`config.mk`:
```
export PLATFORM = asap7
export DESIGN_NAME = banner_scroller
export DESIGN_NICKNAME = d
export VERILOG_FILES = /design/src/rtl/banner_scroller.sv
export SDC_FILE = /design/constraint.sdc
export NUM_CORES = 1
export LEC_CHECK = 0
export BUFFER_PORTS_ARGS = -buffer_cell BUFx3_ASAP7_75t_R
export CAP_MARGIN = 5
export CELL_PAD_IN_SITES_DETAIL_PLACEMENT = 1
export CELL_PAD_IN_SITES_GLOBAL_PLACEMENT = 2
export CORE_UTILIZATION = 35
export CORNER = BC
export CTS_CLUSTER_SIZE = 30
export DETAILED_ROUTE_END_ITERATION = 16
export GPL_ROUTABILITY_DRIVEN = 0
export PLACE_DENSITY = 0.91
export RECOVER_POWER = 25
export SLEW_MARGIN = 20
export SYNTH_ARGS = -nofsm -noshare
export SYNTH_HDL_FRONTEND = slang
export SYNTH_SLANG_ARGS = --single-unit
```
`constraint.sdc`:
```
# times in ps, capacitances in fF
create_clock -name clk -period 515 [get_ports clk]
set_clock_uncertainty 15 [all_clocks]
set_input_delay 25.75 -clock clk [delete_from_list [all_inputs] [get_ports clk]]
set_output_delay 25.75 -clock clk [all_outputs]
set_load 1 [all_outputs]
```
`src/rtl/banner_scroller.sv`:
```
// Banner scroller: steps a scroll offset through a column ROM on a tick/frame
// cadence and serves display-column lookups through a two-stage pipeline that
// matches an external ROM with a registered address.
//
// Handshake: col_req is a single-cycle request with no back-pressure. A request
// in cycle N drives rom_addr in cycle N. rom_data is captured at the end of
// cycle N+1, and col_valid is high for exactly one cycle, in cycle N+2.
// Any number of back-to-back requests is accepted, one per cycle.
module banner_scroller #(
  parameter int WIDTH    = 57,
  parameter int DEPTH    = 129,
  parameter int WIN      = 32,
  parameter int TICK_DIV = 2500000,
  localparam int AW      = $clog2(DEPTH),
  localparam int CW      = (WIN > 1) ? $clog2(WIN) : 1
) (
  input  logic             clk,
  input  logic             rst,
  input  logic             start,
  input  logic             pause,
  input  logic             mode,
  input  logic             dir,
  input  logic             frame_sync,
  input  logic             col_req,
  input  logic [CW-1:0]    col_idx,
  output logic [AW-1:0]    rom_addr,
  input  logic [WIDTH-1:0] rom_data,
  output logic [WIDTH-1:0] col_data,
  output logic             col_valid,
  output logic [AW-1:0]    offset,
  output logic             busy,
  output logic             done,
  output logic [1:0]       state_dbg
);

  localparam int TW = (TICK_DIV > 1) ? $clog2(TICK_DIV) : 1;
  localparam logic [TW-1:0] TICK_LAST = TW'(TICK_DIV - 1);
  localparam logic [AW-1:0] OFF_LAST  = AW'(DEPTH - 1);
  localparam logic [AW-1:0] OFF_END   = AW'(DEPTH - WIN);
  localparam logic [AW:0]   DEPTH_X   = (AW + 1)'(DEPTH);
  localparam logic [CW:0]   WIN_X     = (CW + 1)'(WIN);

  typedef enum logic [1:0] {
    S_IDLE  = 2'd0,
    S_RUN   = 2'd1,
    S_PAUSE = 2'd2,
    S_DONE  = 2'd3
  } state_t;

  state_t          state_q, state_d;
  logic [AW-1:0]   offset_q, offset_d;
  logic [TW-1:0]   tick_q, tick_d;
  logic            pend_q, pend_d;
  logic            done_q, done_d;
  logic            busy_q, busy_d;
  logic [AW-1:0]   step_off;
  logic            step_last;
  logic            tick_wrap;
  logic            step_en;

  logic [AW:0]     addr_sum;
  logic            blank_now;
  logic            req_q, blank_q;
  logic            col_valid_q;
  logic [WIDTH-1:0] col_data_q, col_data_d;

  // Offset one step ahead in the current direction, and whether that step
  // finishes a one-shot scroll.
  always_comb begin
    step_off  = offset_q;
    step_last = 1'b0;
    if (!dir) begin
      step_off  = (offset_q == OFF_LAST) ? '0 : offset_q + AW'(1);
      step_last = mode && (step_off == OFF_END);
    end else begin
      if (offset_q == '0) begin
        // One-shot reverse jumps to the last full window rather than DEPTH-1.
        step_off = mode ? OFF_END : OFF_LAST;
      end else begin
        step_off = offset_q - AW'(1);
      end
      step_last = mode && (step_off == '0);
    end
  end

  // Scroll control: start restarts from anywhere; ticks accrue only while
  // running, and a pending step is applied only on a frame boundary.
  always_comb begin
    state_d   = state_q;
    offset_d  = offset_q;
    tick_d    = tick_q;
    pend_d    = pend_q;
    done_d    = 1'b0;
    tick_wrap = (tick_q == TICK_LAST);
    step_en   = 1'b0;
    if (start) begin
      state_d  = S_RUN;
      offset_d = '0;
      tick_d   = '0;
      pend_d   = 1'b0;
    end else begin
      case (state_q)
        S_RUN: begin
          if (pause) begin
            state_d = S_PAUSE;
          end else begin
            tick_d  = tick_wrap ? '0 : tick_q + TW'(1);
            step_en = pend_q && frame_sync;
            // A wrap in the same cycle as an applied step re-arms one step.
            pend_d  = tick_wrap || (pend_q && !step_en);
            if (step_en) begin
              offset_d = step_off;
              if (step_last) begin
                state_d = S_DONE;
                done_d  = 1'b1;
              end
            end
          end
        end
        S_PAUSE: begin
          if (!pause) state_d = S_RUN;
        end
        default: ;
      endcase
    end
    busy_d = (state_d == S_RUN) || (state_d == S_PAUSE);
  end

  // Scroll state registers.
  always_ff @(posedge clk or posedge rst) begin
    if (rst) begin
      state_q  <= S_IDLE;
      offset_q <= '0;
      tick_q   <= '0;
      pend_q   <= 1'b0;
      done_q   <= 1'b0;
      busy_q   <= 1'b0;
    end else begin
      state_q  <= state_d;
      offset_q <= offset_d;
      tick_q   <= tick_d;
      pend_q   <= pend_d;
      done_q   <= done_d;
      busy_q   <= busy_d;
    end
  end

  // Lookup address (offset + column, folded once into the ROM range) and the
  // capture of the ROM word one cycle after the request.
  always_comb begin
    addr_sum  = {1'b0, offset_q} + (AW + 1)'(col_idx);
    rom_addr  = (addr_sum >= DEPTH_X) ? AW'(addr_sum - DEPTH_X) : addr_sum[AW-1:0];
    blank_now = ({1'b0, col_idx} >= WIN_X);
    col_data_d = col_data_q;
    if (req_q) col_data_d = blank_q ? '0 : rom_data;
  end

  // Lookup pipeline registers; reset drops anything in flight.
  always_ff @(posedge clk or posedge rst) begin
    if (rst) begin
      req_q       <= 1'b0;
      blank_q     <= 1'b0;
      col_valid_q <= 1'b0;
      col_data_q  <= '0;
    end else begin
      req_q       <= col_req;
      blank_q     <= blank_now;
      col_valid_q <= req_q;
      col_data_q  <= col_data_d;
    end
  end

  assign offset    = offset_q;
  assign busy      = busy_q;
  assign done      = done_q;
  assign col_data  = col_data_q;
  assign col_valid = col_valid_q;
  assign state_dbg = state_q;

endmodule

```
## Word-level counts from Yosys, hierarchy flattened

Index checks and enable logic that the tools add are counted.
Widths: inputs -> output; s select.

| word-level totals | value |
|---|---|
| register bits | 94 |
| bits in latches | 0 |
| memory bits (writable) | 0 |
| bits in read-only memories | 0 |
| input port bits | 70 |
| logic and storage cells | 65 |
| memories | 0 |

| cells by class | value |
|---|---|
| $add $sub $neg | 5 |
| multipliers | 0 |
| divide/modulo/power cells | 0 |
| order comparisons | 1 |
| equality and inequality tests | 8 |
| shifts and indexed selects | 0 |
| multiplexer cells | 29 |
| bitwise gates (word level) | 0 |
| reduce and logical (&&, ||, !) cells | 13 |

Operators with widths:

| operator | count |
|---|---|
| $mux 22 | 4 |
| $mux 8 | 10 |
| $add 22x1->22 const B | 1 |
| $eq 22x22->1 const B | 1 |
| $logic_not 8->1 | 2 |
| $mux 2 | 5 |
| $add 8x5->9 | 1 |
| $ge 9x8->1 const B | 1 |
| $mux 1 | 9 |
| $add 8x1->8 const B | 1 |
| $eq 8x7->1 const B | 1 |
| $eq 8x8->1 const B | 1 |
| $sub 8x1->8 const B | 1 |
| $sub 8x8->8 const B | 1 |
| $eq 2x1->1 const B | 2 |
| $eq 2x2->1 const B | 2 |
| $logic_and 1x1->1 | 4 |
| $pmux 2 s2 | 1 |
| $reduce_bool 2->1 | 2 |
| $reduce_and 3->1 | 1 |
| $logic_or 1x1->1 | 2 |
| $ne 2x2->1 const B | 1 |
| $reduce_and 2->1 | 1 |
| $logic_not 1->1 | 1 |

## Depth between registers and ports, before layout

Gate-level depths: netlist (run 1).

| logic depth | value |
|---|---|
| depth after elaboration | 13 |
| depth in mapped cells | 18 |
| gate-level depth less buffers | 16 |

## Least setup slack after synthesis (run 1)

OpenSTA, ideal clock, no wires.

| timing path | value |
|---|---|
| kind | reg-to-output |
| start | register offset_q[0], in the netlist offset[0] |
| end | output rom_addr[6] |
| data arrival time | 416.5 ps |
| required time | 474.2 ps |
| path slack | 57.7 ps |
| cell stages (with the launch flop) | 19 |
| path buffers | 2 |
| cells stage by stage | DFFASRHQNx1 BUFx2 INVx1 NAND2x1 FAx1 MAJx2 AO21x1 OAI21x1 FAx1 INVx1 OR3x1 BUFx2 OAI21x1 AND4x1 FAx1 AND4x1 AO31x2 OA31x2 XNOR2x2 |

| on the way | value |
|---|---|
| word-level cells in the longest chain between the ends | 3 |
| elaborated cells on any way between the ends | 4 |
| classes of those cells | add/sub (2); order compare (1); mux (1) |

RTL lines:

| element | line | RTL |
|---|---|---|
| from (decl) | 51 | `logic [AW-1:0] offset_q, offset_d;` |
| from (signal assigned) | 140 | `offset_q <= offset_d;` |
| $add 8x5->9 (*) | 151 | `addr_sum = {1'b0, offset_q} + (AW + 1)'(col_idx);` |
| $sub 8x8->8 or $ge 9x8->1 (tied branches) | 152 | `rom_addr = (addr_sum >= DEPTH_X) ? AW'(addr_sum - DEPTH_X) : addr_sum[AW-1:0];` |
| $mux 8 (*) | 152 |  |
| to (decl) | 26 | `output logic [AW-1:0] rom_addr,` |

Mark *: on every way between the ends. The rest lies on a longest branch, timed or not.

## Final worst setup path (run 1)

Same ends and word-level chain as after synthesis.

==> results of run 1 <==
[state kept, by name (all words and copies together) (netlist names)]
signal	count
col_valid	1
done	1
req_q	1
state_dbg	2
col_data	57
offset	8
tick_q	22
busy	1
pend_q	1
[repair_timing]
item | CTS | global route
setup buffers | 2 | 0
cloned | 0 | 0
hold endpoints to repair | 74 | 54
setup endpoints to repair | 1 | 1
resized for setup | 0 | 1
pin swaps | 2 | 0
hold buffers | 176 | 12
[through the flow]
| stage | worst slack [ps] | cell area (um^2) | utilization | hold WS [ps] | power, mW |
|---|---|---|---|---|---|
| 4_1_cts | 11.6 | 108 | 0.520 | -20.9 | 0.565 |
| 2_1_floorplan | 57.7 | 77.8 | - | 0.778 | 0.294 |
| 6_report | 20.8 | 109 | 0.524 | 4.08 | 0.568 |
| 3_5_place_dp | 43.7 | 92.4 | 0.446 | 11.1 | 0.345 |
| 3_3_place_gp | 58.5 | 92.4 | 0.446 | 11.0 | 0.343 |
| 5_1_grt | 0.737 | 109 | 0.524 | 0.623 | 0.586 |
[layout by cell type, fill, tap and decap left out, types with 7 or more instances in the layout]
master       count
BUFx2          192
BUFx3          152
DFFASRHQNx1     94
TIEHIx1         94
INVx1           86
AO21x1          75
AND2x2          72
NAND2x1         18
AND3x1          16
XNOR2x2         14
OR3x1           13
XOR2x2          12
OR5x1           11
AND4x1          11
OAI21x1         10
OR4x1            9
BUFx4            9
AOI21x1          7
OA211x2          7
[layer usage]
layer,track usage,part of all wire
M2,0.209,0.35
M3,0.203,0.52
M4,0.0268,0.096
M5,0.0234,0.033
M6,0,0
M7,0,0
[logic make-up (layout without fill, tap and decap cells)]
kind of cell             after synthesis  count (layout)  share of synthesized area
AND/OR/NAND/NOR                      169             169                      0.215
buffers and inverters                113             448                     0.0773
AO/OA/AOI/OAI                        113             113                      0.153
flip-flops                            94              94                      0.483
other                                  1              94                   0.000593
XOR/XNOR                              26              26                     0.0565
adder cells (fa/ha/maj)                6               6                     0.0146
[worst max-delay path, cell delays in order (launching register included)]
cell         delay (ps)
DFFASRHQNx1          48
INVx2                18
NAND2x1              11
FAx1                 27
MAJx2                23
AO21x1               13
OAI21x1              12
FAx1                 33
INVx1                17
OR3x1                34
OAI21x1               9
AND4x1               28
FAx1                 20
AND4x1               29
NAND2x1              18
OA31x2               24
XNOR2x2              24
BUFx3                13
[layout make-up]
cell class	instances	area, um^2	area share
multi-input cells	314	32.4	0.298
tie cells	94	4.11	0.0379
clock buffers	12	1.56	0.0144
repair buffers	344	27.3	0.251
inverters	88	3.88	0.0357
flip-flops and latches	94	35.6	0.328
clock inverters	4	0.642	0.00591
well taps	106	3.09	0.0285
[worst max path at each step]
stage,from,end,slack (ps),cells after the start
floorplan,offset[0],rom_addr[6],58,18
global placement,offset[0],rom_addr[6],59,15
detailed placement,offset[0],rom_addr[6],44,15
CTS,offset[0],rom_addr[6],12,17
global route,offset[0],rom_addr[6],0.7,17
finish,offset[0],rom_addr[6],21,17
[power by group]
group / total, mW / switching, mW / internal [mW]
clock: 0.187 / 0.104 / 0.0837
sequential: 0.218 / 0.00765 / 0.211
combinational: 0.163 / 0.0695 / 0.0931
total: 0.568 / 0.181 / 0.387
==> results.yml, run 1 <==
sta:
  rsz0062_at_grt: "no"
  timing.fmax_mhz: 2020
  slew_violations: 0
  tightest_slew_ps: 114
  final.min_clock_period_ps: 494
  finalHoldViolations: 0
  fin_crit_sh: 0.960
  slew_headroom: 0.642
  tns_ps: 0
  setup_viol: 0
final_layout:
  syn_to_final_growth_pct: 47.2
  fillers: 1483
  layout.cells.non_filler: 1056
  diodes: 0
  layout.nets: 1019
  drive_gt1_frac: 0.509
routing:
  vias_per_cell: 6.15
  vias: 6492
  wl_m4_um: 210
  drtPass1Iterations: 4
  drtIter0Drc: 154
  routed_wl_mm: 2.19
  wl_m2_um: 772
  m3WireLength_mm: 1.13
  route.detailed.drc: 0
  antenna_left: 0
  drt-wirelength-per-cell_um: 2.07
worst_setup_path:
  rrSetupSlack_ps: 239
  critPathKind: "reg -> out"
  required_ps: 474
  end_kind: "primary output"
  worst_setup_path_start_kind: "flop"
  reg2regPathDepth: 5
  crit_fanout: 7
  crit_arrival_ps: 453
  r2r_end: "tick_q[20]"
  reg2reg_from: "tick_q[0]"
yosys:
  synth.distinct_cells: 35
  synthArstFlopShare: 1.00
  synthTopCellsByCount: "DFFASRHQNx1 (94), INVx1 (87), AO21x1 (75), AND2x2 (72), BUFx2 (24)"
  syn_area_um2: 73.8
  yosysTopAreaCellShare: 0.483
  synth_seq_area_share: 0.483
  yosysWarningCount: 1
  synth_flop_cell: "DFFASRHQNx1"
  ys_ff_latch: 94
  yosysTopAreaCell: "DFFASRHQNx1"
  syn_area_per_cell_um2: 0.141
  syn_inst: 522
  synth_most_common_cell: "DFFASRHQNx1"
  synth_area_leaders: "DFFASRHQNx1 (48%), AO21x1 (8.9%), AND2x2 (8.5%)"
floorplan:
  die_area_um2: 273
  ios: 148
  floorplan.initialDensity: 0.356
  die_h_um: 16.5
  dieWidth_um: 16.5
  rows: 53
  core_region_area_um2: 207
clock_tree:
  h-tree-depth: 3
  clkLatencyLatePin_ps: 50
  clock-root-buffer: "BUFx4"
  cts.sinks: 94
  clkTransAtPathRegs_ps: 23
  cts_buffers: 9
  clockBufferDepth: 2
  cts_tree: "done"
min_path:
  min_to: "pend_q"
  worstHoldPathCells: 5
  hold_class: "in -> reg"
  worstHoldStart: "frame_sync"
power:
  irDropWorstVdd_v: 0.00154
  p_per_area_nw_per_um2: 5230
  p_leak_nw: 56.7
global_route:
  grt_pass1_wl_mm: 3.34
  grt_max_degree: 72
  first_global_vias: 6411
  groute.usage.overall: 0.0951
  gr-total-overflow: 0
job:
  cap_violations: 0
place:
  post-dp-hpwl_mm: 1.33
  io_buffers: 147
  dp.cells: 848
status:
  status: "finished, final reports clean"
(Power assumes the default switching activity.)
==> inputs of run 2 (changes only) <==
--- a/config.mk
+++ b/config.mk
@@ -7,14 +7,13 @@
 export LEC_CHECK = 0
 export BUFFER_PORTS_ARGS = -buffer_cell BUFx3_ASAP7_75t_R
 export CAP_MARGIN = 5
-export CELL_PAD_IN_SITES_DETAIL_PLACEMENT = 1
-export CELL_PAD_IN_SITES_GLOBAL_PLACEMENT = 2
-export CORE_UTILIZATION = 35
+export CORE_MARGIN = 1.5
+export CORE_UTILIZATION = 45
 export CORNER = BC
 export CTS_CLUSTER_SIZE = 30
 export DETAILED_ROUTE_END_ITERATION = 16
 export GPL_ROUTABILITY_DRIVEN = 0
-export PLACE_DENSITY = 0.91
+export PLACE_DENSITY = 0.79
 export RECOVER_POWER = 25
 export SLEW_MARGIN = 20
 export SYNTH_ARGS = -nofsm -noshare
==> run 2 against run 1 <==
  * The run now ends with max-capacitance violations, max-slew violations unresolved
  * Fmax fell by 0.33%
  * Worst hold slack got worse by 1.2 ps
  * Largest power group unchanged
  * Sequential cell count did not move
  * Setup slack got worse by 1.7 ps
==> results.yml, run 2 (synthesis results as in run 1) <==
floorplan:
  core_region_area_um2: 158
  floorplan.initialDensity: 0.466
  dieWidth_um: 15.8
  die_h_um: 15.8
  ios: 148
  rows: 46
  die_area_um2: 250
clock_tree:
  cts_tree: "done"
  clockBufferDepth: 2
  clock-root-buffer: "BUFx4"
  cts_buffers: 9
  cts-resized-gates: 0
  clkLatencyLatePin_ps: 51
  cts.sinks: 94
  clkTransAtPathRegs_ps: 24
  h-tree-depth: 3
global_route:
  groute.usage.overall: 0.0944
  gr-total-overflow: 0
  grt_pass1_wl_mm: 3.09
  grt_max_degree: 61
  first_global_vias: 6222
worst_setup_path:
  cpMostUsedCell: "FAx1"
  reg2reg_from: "req_q"
  worst_setup_path_start_kind: "flop"
  critPathKind: "reg -> out"
  critPathMaxStageDelay_ps: 46
  worstPathCellList: "INVx1 > NAND2x1 > FAx1 > MAJx2 > AO21x1 > OAI21x1 > FAx1 > INVx1 > OR3x1 > OAI21x1 > AND4x1 > FAx1 > AND4x1 > NAND2x1 > OA31x2 > XNOR2x2 > BUFx3"
  required_ps: 474
  cp_slowest_cell: "DFFASRHQNx1"
  crit_fanout: 7
  rrSetupSlack_ps: 222
  critPathTopFamily: "simple AND/OR/NAND/NOR gates"
  end_kind: "primary output"
  cp_num_buf_inv: 3
  crit_start: "offset[0]"
  crit_arrival_ps: 455
sta:
  layout_setup_ws_ps: 19.1
  final.min_clock_period_ps: 496
  whs_ps: 2.86
  slew_headroom: -0.176
  tns_ps: 0
  finalHoldViolations: 0
  setup_viol: 0
  slew_violations: 61
  timing.fmax_mhz: 2020
  rsz0062_at_grt: "no"
  tightest_slew_ps: 376
  fin_crit_sh: 0.963
place:
  place_ws_ps: 51.4
  post-dp-hpwl_mm: 1.27
  io_buffers: 147
  dp.cells: 833
  place_area_um2: 91.9
final_layout:
  final_cell_mix: "BUFx2 (188), BUFx3 (151), DFFASRHQNx1 (94), TIEHIx1 (94), INVx1 (87)"
  layout.nets: 1014
  layout_commonest_cell: "BUFx2"
  diodes: 0
  syn_to_final_growth_pct: 46.3
  drive_gt1_frac: 0.506
  layout.cells.non_filler: 1037
  largest_register_ff_count: 57
  finalInstanceArea_um2: 108
routing:
  m3WireLength_um: 970
  drt-wirelength-per-cell_um: 1.88
  vias_per_cell: 6.32
  wl_m4_um: 223
  route.detailed.drc: 0
  routed_wl_mm: 1.95
  drtIter0Drc: 169
  drtPass1Iterations: 4
  wl_m2_um: 659
  antenna_left: 0
  vias: 6550
power:
  irDropWorstVdd_v: 0.00189
  p_leak_nw: 56.1
  p_per_area_nw_per_um2: 5050
min_path:
  worstHoldStart: "frame_sync"
  hold_class: "in -> reg"
status:
  status: "complete, but fails checks"
  violations: "max-capacitance violations, max-slew violations"
job:
  cap_violations: 1
[run 2: cell count changes in the layout (fill, tap and decap cells not counted), sizes merged]
cell / previous run / this run
CKINVDC: 1 / 3
BUF: 356 / 348
INV: 91 / 92
[run 2: stage by stage]
stage	power (mW)	util
5_1_grt	0.562	0.682
3_5_place_dp	0.344	0.581
6_report	0.545	0.682
4_1_cts	0.541	0.677
3_3_place_gp	0.342	0.581
2_1_floorplan	0.294	-
[run 2: power breakdown]
part	internal, mW	total, mW	switching [mW]
Combinational	0.0925	0.160	0.0680
Sequential	0.211	0.218	0.00689
Clock	0.0549	0.166	0.111
Total	0.359	0.545	0.186
[run 2: timing repair]
item | 4_1_cts | 5_1_grt
setup endpoints to repair | 1 | 0
hold buffers | 173 | 12
setup buffers | 3 | 0
endpoints found under the hold margin | 74 | 18
[run 2: final timing paths]
| check | endpoint | depth (start not counted) |
|---|---|---|
| max in group asynchronous | pend_q | 4 |
| min | pend_q | 5 |
| max reg2reg | col_data[0] | 5 |
| min reg2reg | tick_q[2] | 2 |
| max | rom_addr[6] | 17 |
| min in group asynchronous | col_data[12] | 3 |
[run 2: worst reg2reg max path, delay by kind of cell (launching register included)]
kind            cells  stage delay [ps]
buf+inv             4              196
flops               1               43
compound gates      1               27
[run 2: final cells by class]
type,instances,area [um^2]
clock buffer,9,0.919
clock inverter,7,1.40
fill,725,50.4
inverter,88,3.86
multi-input combinational,314,32.4
sequential,94,35.6
tap,92,2.68
tie,94,4.11
timing repair buffer,339,26.9
[run 2: metal layers]
layer | track usage | part of all wire
M6 | 0 | 0
M2 | 0.204 | 0.34
M7 | 0 | 0
M4 | 0.0247 | 0.11
M5 | 0.0329 | 0.049
M3 | 0.198 | 0.50
==> inputs of run 3 (changes only) <==
--- a/config.mk
+++ b/config.mk
@@ -5,14 +5,17 @@
 export SDC_FILE = /design/constraint.sdc
 export NUM_CORES = 1
 export LEC_CHECK = 0
+export ABC_CLOCK_PERIOD_IN_PS = 515
 export BUFFER_PORTS_ARGS = -buffer_cell BUFx3_ASAP7_75t_R
 export CAP_MARGIN = 5
 export CORE_MARGIN = 1.5
 export CORE_UTILIZATION = 45
 export CORNER = BC
+export CTS_BUF_LIST = BUFx16f_ASAP7_75t_R
 export CTS_CLUSTER_SIZE = 30
 export DETAILED_ROUTE_END_ITERATION = 16
 export GPL_ROUTABILITY_DRIVEN = 0
+export GPL_TIMING_DRIVEN = 1
 export PLACE_DENSITY = 0.79
 export RECOVER_POWER = 25
 export SLEW_MARGIN = 20
==> run 3 against run 2 <==
  * The flow still finishes with violations (max-capacitance violations, max-slew violations)
  * Register-to-register slack better by 6 ps
  * Routed wire length fell by 4.7%
  * Critical path depth shrank 2
  * Non-clock buffer count decreased by 64
  * Setup slack got worse by 0.67 ps
  * Fmax fell by 0.13%
  * Design area decreased by 2.6%
  * Combinational power down 11%
  * Utilization down 1.7 points
  * First-iteration DRC count shrank 13%
  * Sequential power about the same
  * Highest routed layer unchanged
==> results.yml, run 3 (synthesis results as in run 1) <==
sta:
  slew_headroom: -0.208
  slew_violations: 61
  timing.fmax_mhz: 2010
  finalHoldViolations: 0
  setup_viol: 0
  layout_setup_ws_ps: 18.5
  final.min_clock_period_ps: 497
  tns_ps: 0
  tightest_slew_ps: 387
  rsz0062_at_grt: "no"
  fin_crit_sh: 0.964
place:
  post-dp-hpwl_mm: 1.27
  place_ws_ps: 51.4
  io_buffers: 147
  dp.cells: 833
  place_area_um2: 91.9
final_layout:
  layout.nets: 950
  diodes: 0
  drive_gt1_frac: 0.470
  largest_register_ff_count: 57
  multi_input_area_um2: 32.4
  finalInstanceArea_um2: 105
  layout_commonest_cell: "BUFx3"
  post-route-util: 0.664
  seq_area_um2: 35.6
  syn_to_final_growth_pct: 42.5
  final_cell_mix: "BUFx3 (147), BUFx2 (128), DFFASRHQNx1 (94), TIEHIx1 (94), INVx1 (87)"
  layout.cells.non_filler: 973
  fillers: 729
power:
  irDropWorstVdd_v: 0.00253
  switchingPower_mw: 0.198
  intPower_mw: 0.463
  p_per_area_nw_per_um2: 6290
  pwr-share-clk: 0.452
  combPwrFrac: 0.215
  swShare: 0.300
  seqPwrFrac: 0.333
  p_leak_nw: 55.5
status:
  status: "complete, but fails checks"
  violations: "max-capacitance violations, max-slew violations"
min_path:
  hold_class: "in -> reg"
routing:
  drtIter0Drc: 147
  vias: 6211
  routed_wl_mm: 1.86
  drtPass1Iterations: 4
  drt-wirelength-per-cell_um: 1.91
  vias_per_cell: 6.38
  route.detailed.drc: 0
  antenna_left: 0
floorplan:
  die_area_um2: 250
  rows: 46
  floorplan.initialDensity: 0.466
  ios: 148
  core_region_area_um2: 158
  dieWidth_um: 15.8
  die_h_um: 15.8
clock_tree:
  clock-root-buffer: "BUFx16f"
  h-tree-depth: 3
  clockBufferDepth: 2
  cts_tree: "done"
  cts.sinks: 94
  clkTransAtPathRegs_ps: 11
  cts_buffers: 9
  clkLatencyLatePin_ps: 39
worst_setup_path:
  required_ps: 474
  critPathKind: "reg -> out"
  critPathMaxStageDelay_ps: 71
  end_kind: "primary output"
  crit_arrival_ps: 456
  cpMostUsedCell: "FAx1"
  worstPathCellList: "FAx1 > MAJx2 > AO21x1 > OAI21x1 > FAx1 > INVx1 > OR3x1 > OAI21x1 > AND4x1 > FAx1 > AND4x1 > NAND2x1 > OA31x2 > XNOR2x2 > BUFx3"
  cp_slowest_cell: "DFFASRHQNx1"
  worst_setup_path_start_kind: "flop"
  crit_fanout: 11
job:
  cap_violations: 1
global_route:
  grt_max_degree: 61
  grt_pass1_wl_mm: 2.89
  gr-total-overflow: 0
  first_global_vias: 5824
  groute.usage.overall: 0.0892
run 3: per-layer routing:
metal	routed length (um)	GRT usage	vias up
M2	648	0.197	3340
M6	0	0	0
M7	0	0	-
M3	914	0.181	463
M4	190	0.0214	94
M1	-	-	2314
M5	104	0.0359	0
run 3: stage by stage:
step           power (mW)  hold slack [ps]
6_report            0.662             5.78
5_1_grt             0.680             4.38
4_1_cts             0.663             3.60
3_5_place_dp        0.344             11.2
3_3_place_gp        0.342             11.1
2_1_floorplan       0.294            0.778
run 3: what timing repair did:
action	in CTS	in global routing
gates resized for setup	0	0
hold buffers	121	0
hold endpoints to repair	66	0
endpoints found under the setup margin	0	1
setup buffers	0	3
run 3: final timing paths:
| kind | cells past startpoint | start | to | slack [ps] |
|---|---|---|---|---|
| min | 4 | frame_sync | pend_q | 6 |
| max | 15 | offset[1] | rom_addr[6] | 18 |
| max reg2reg | 4 | req_q | col_data[0] | 228 |
| min reg2reg | 2 | tick_q[2] | tick_q[2] | 38 |
| min in group asynchronous | 2 | rst | col_data[14] | 59 |
| max in group asynchronous | 3 | rst | tick_q[10] | 262 |
run 3: cell type report:
type,instances,area share
Tap cell,92,0.0255
Multi-Input combinational cell,314,0.308
Clock inverter,7,0.0133
Timing Repair Buffer,275,0.211
Inverter,88,0.0367
Tie cell,94,0.0391
Sequential cell,94,0.339
Clock buffer,9,0.0275
run 3: worst max-delay path, delay by kind of cell, from the launching register on:
kind                     cells  cell delay, ps
AND/OR/NAND/NOR              4             109
adder cells (fa/ha/maj)      4             123
AO/OA/AOI/OAI                4              57
buffers and inverters        2              30
flip-flops                   1              71
XOR/XNOR                     1              24
run 3: power groups by stage:
stage,Combinational (mW),Clock [mW],Sequential (mW)
floorplan,0.0703,0,0.223
global placement,0.119,0,0.223
detailed placement,0.120,0,0.223
CTS,0.141,0.302,0.220
global route,0.149,0.311,0.221
finish,0.142,0.299,0.220
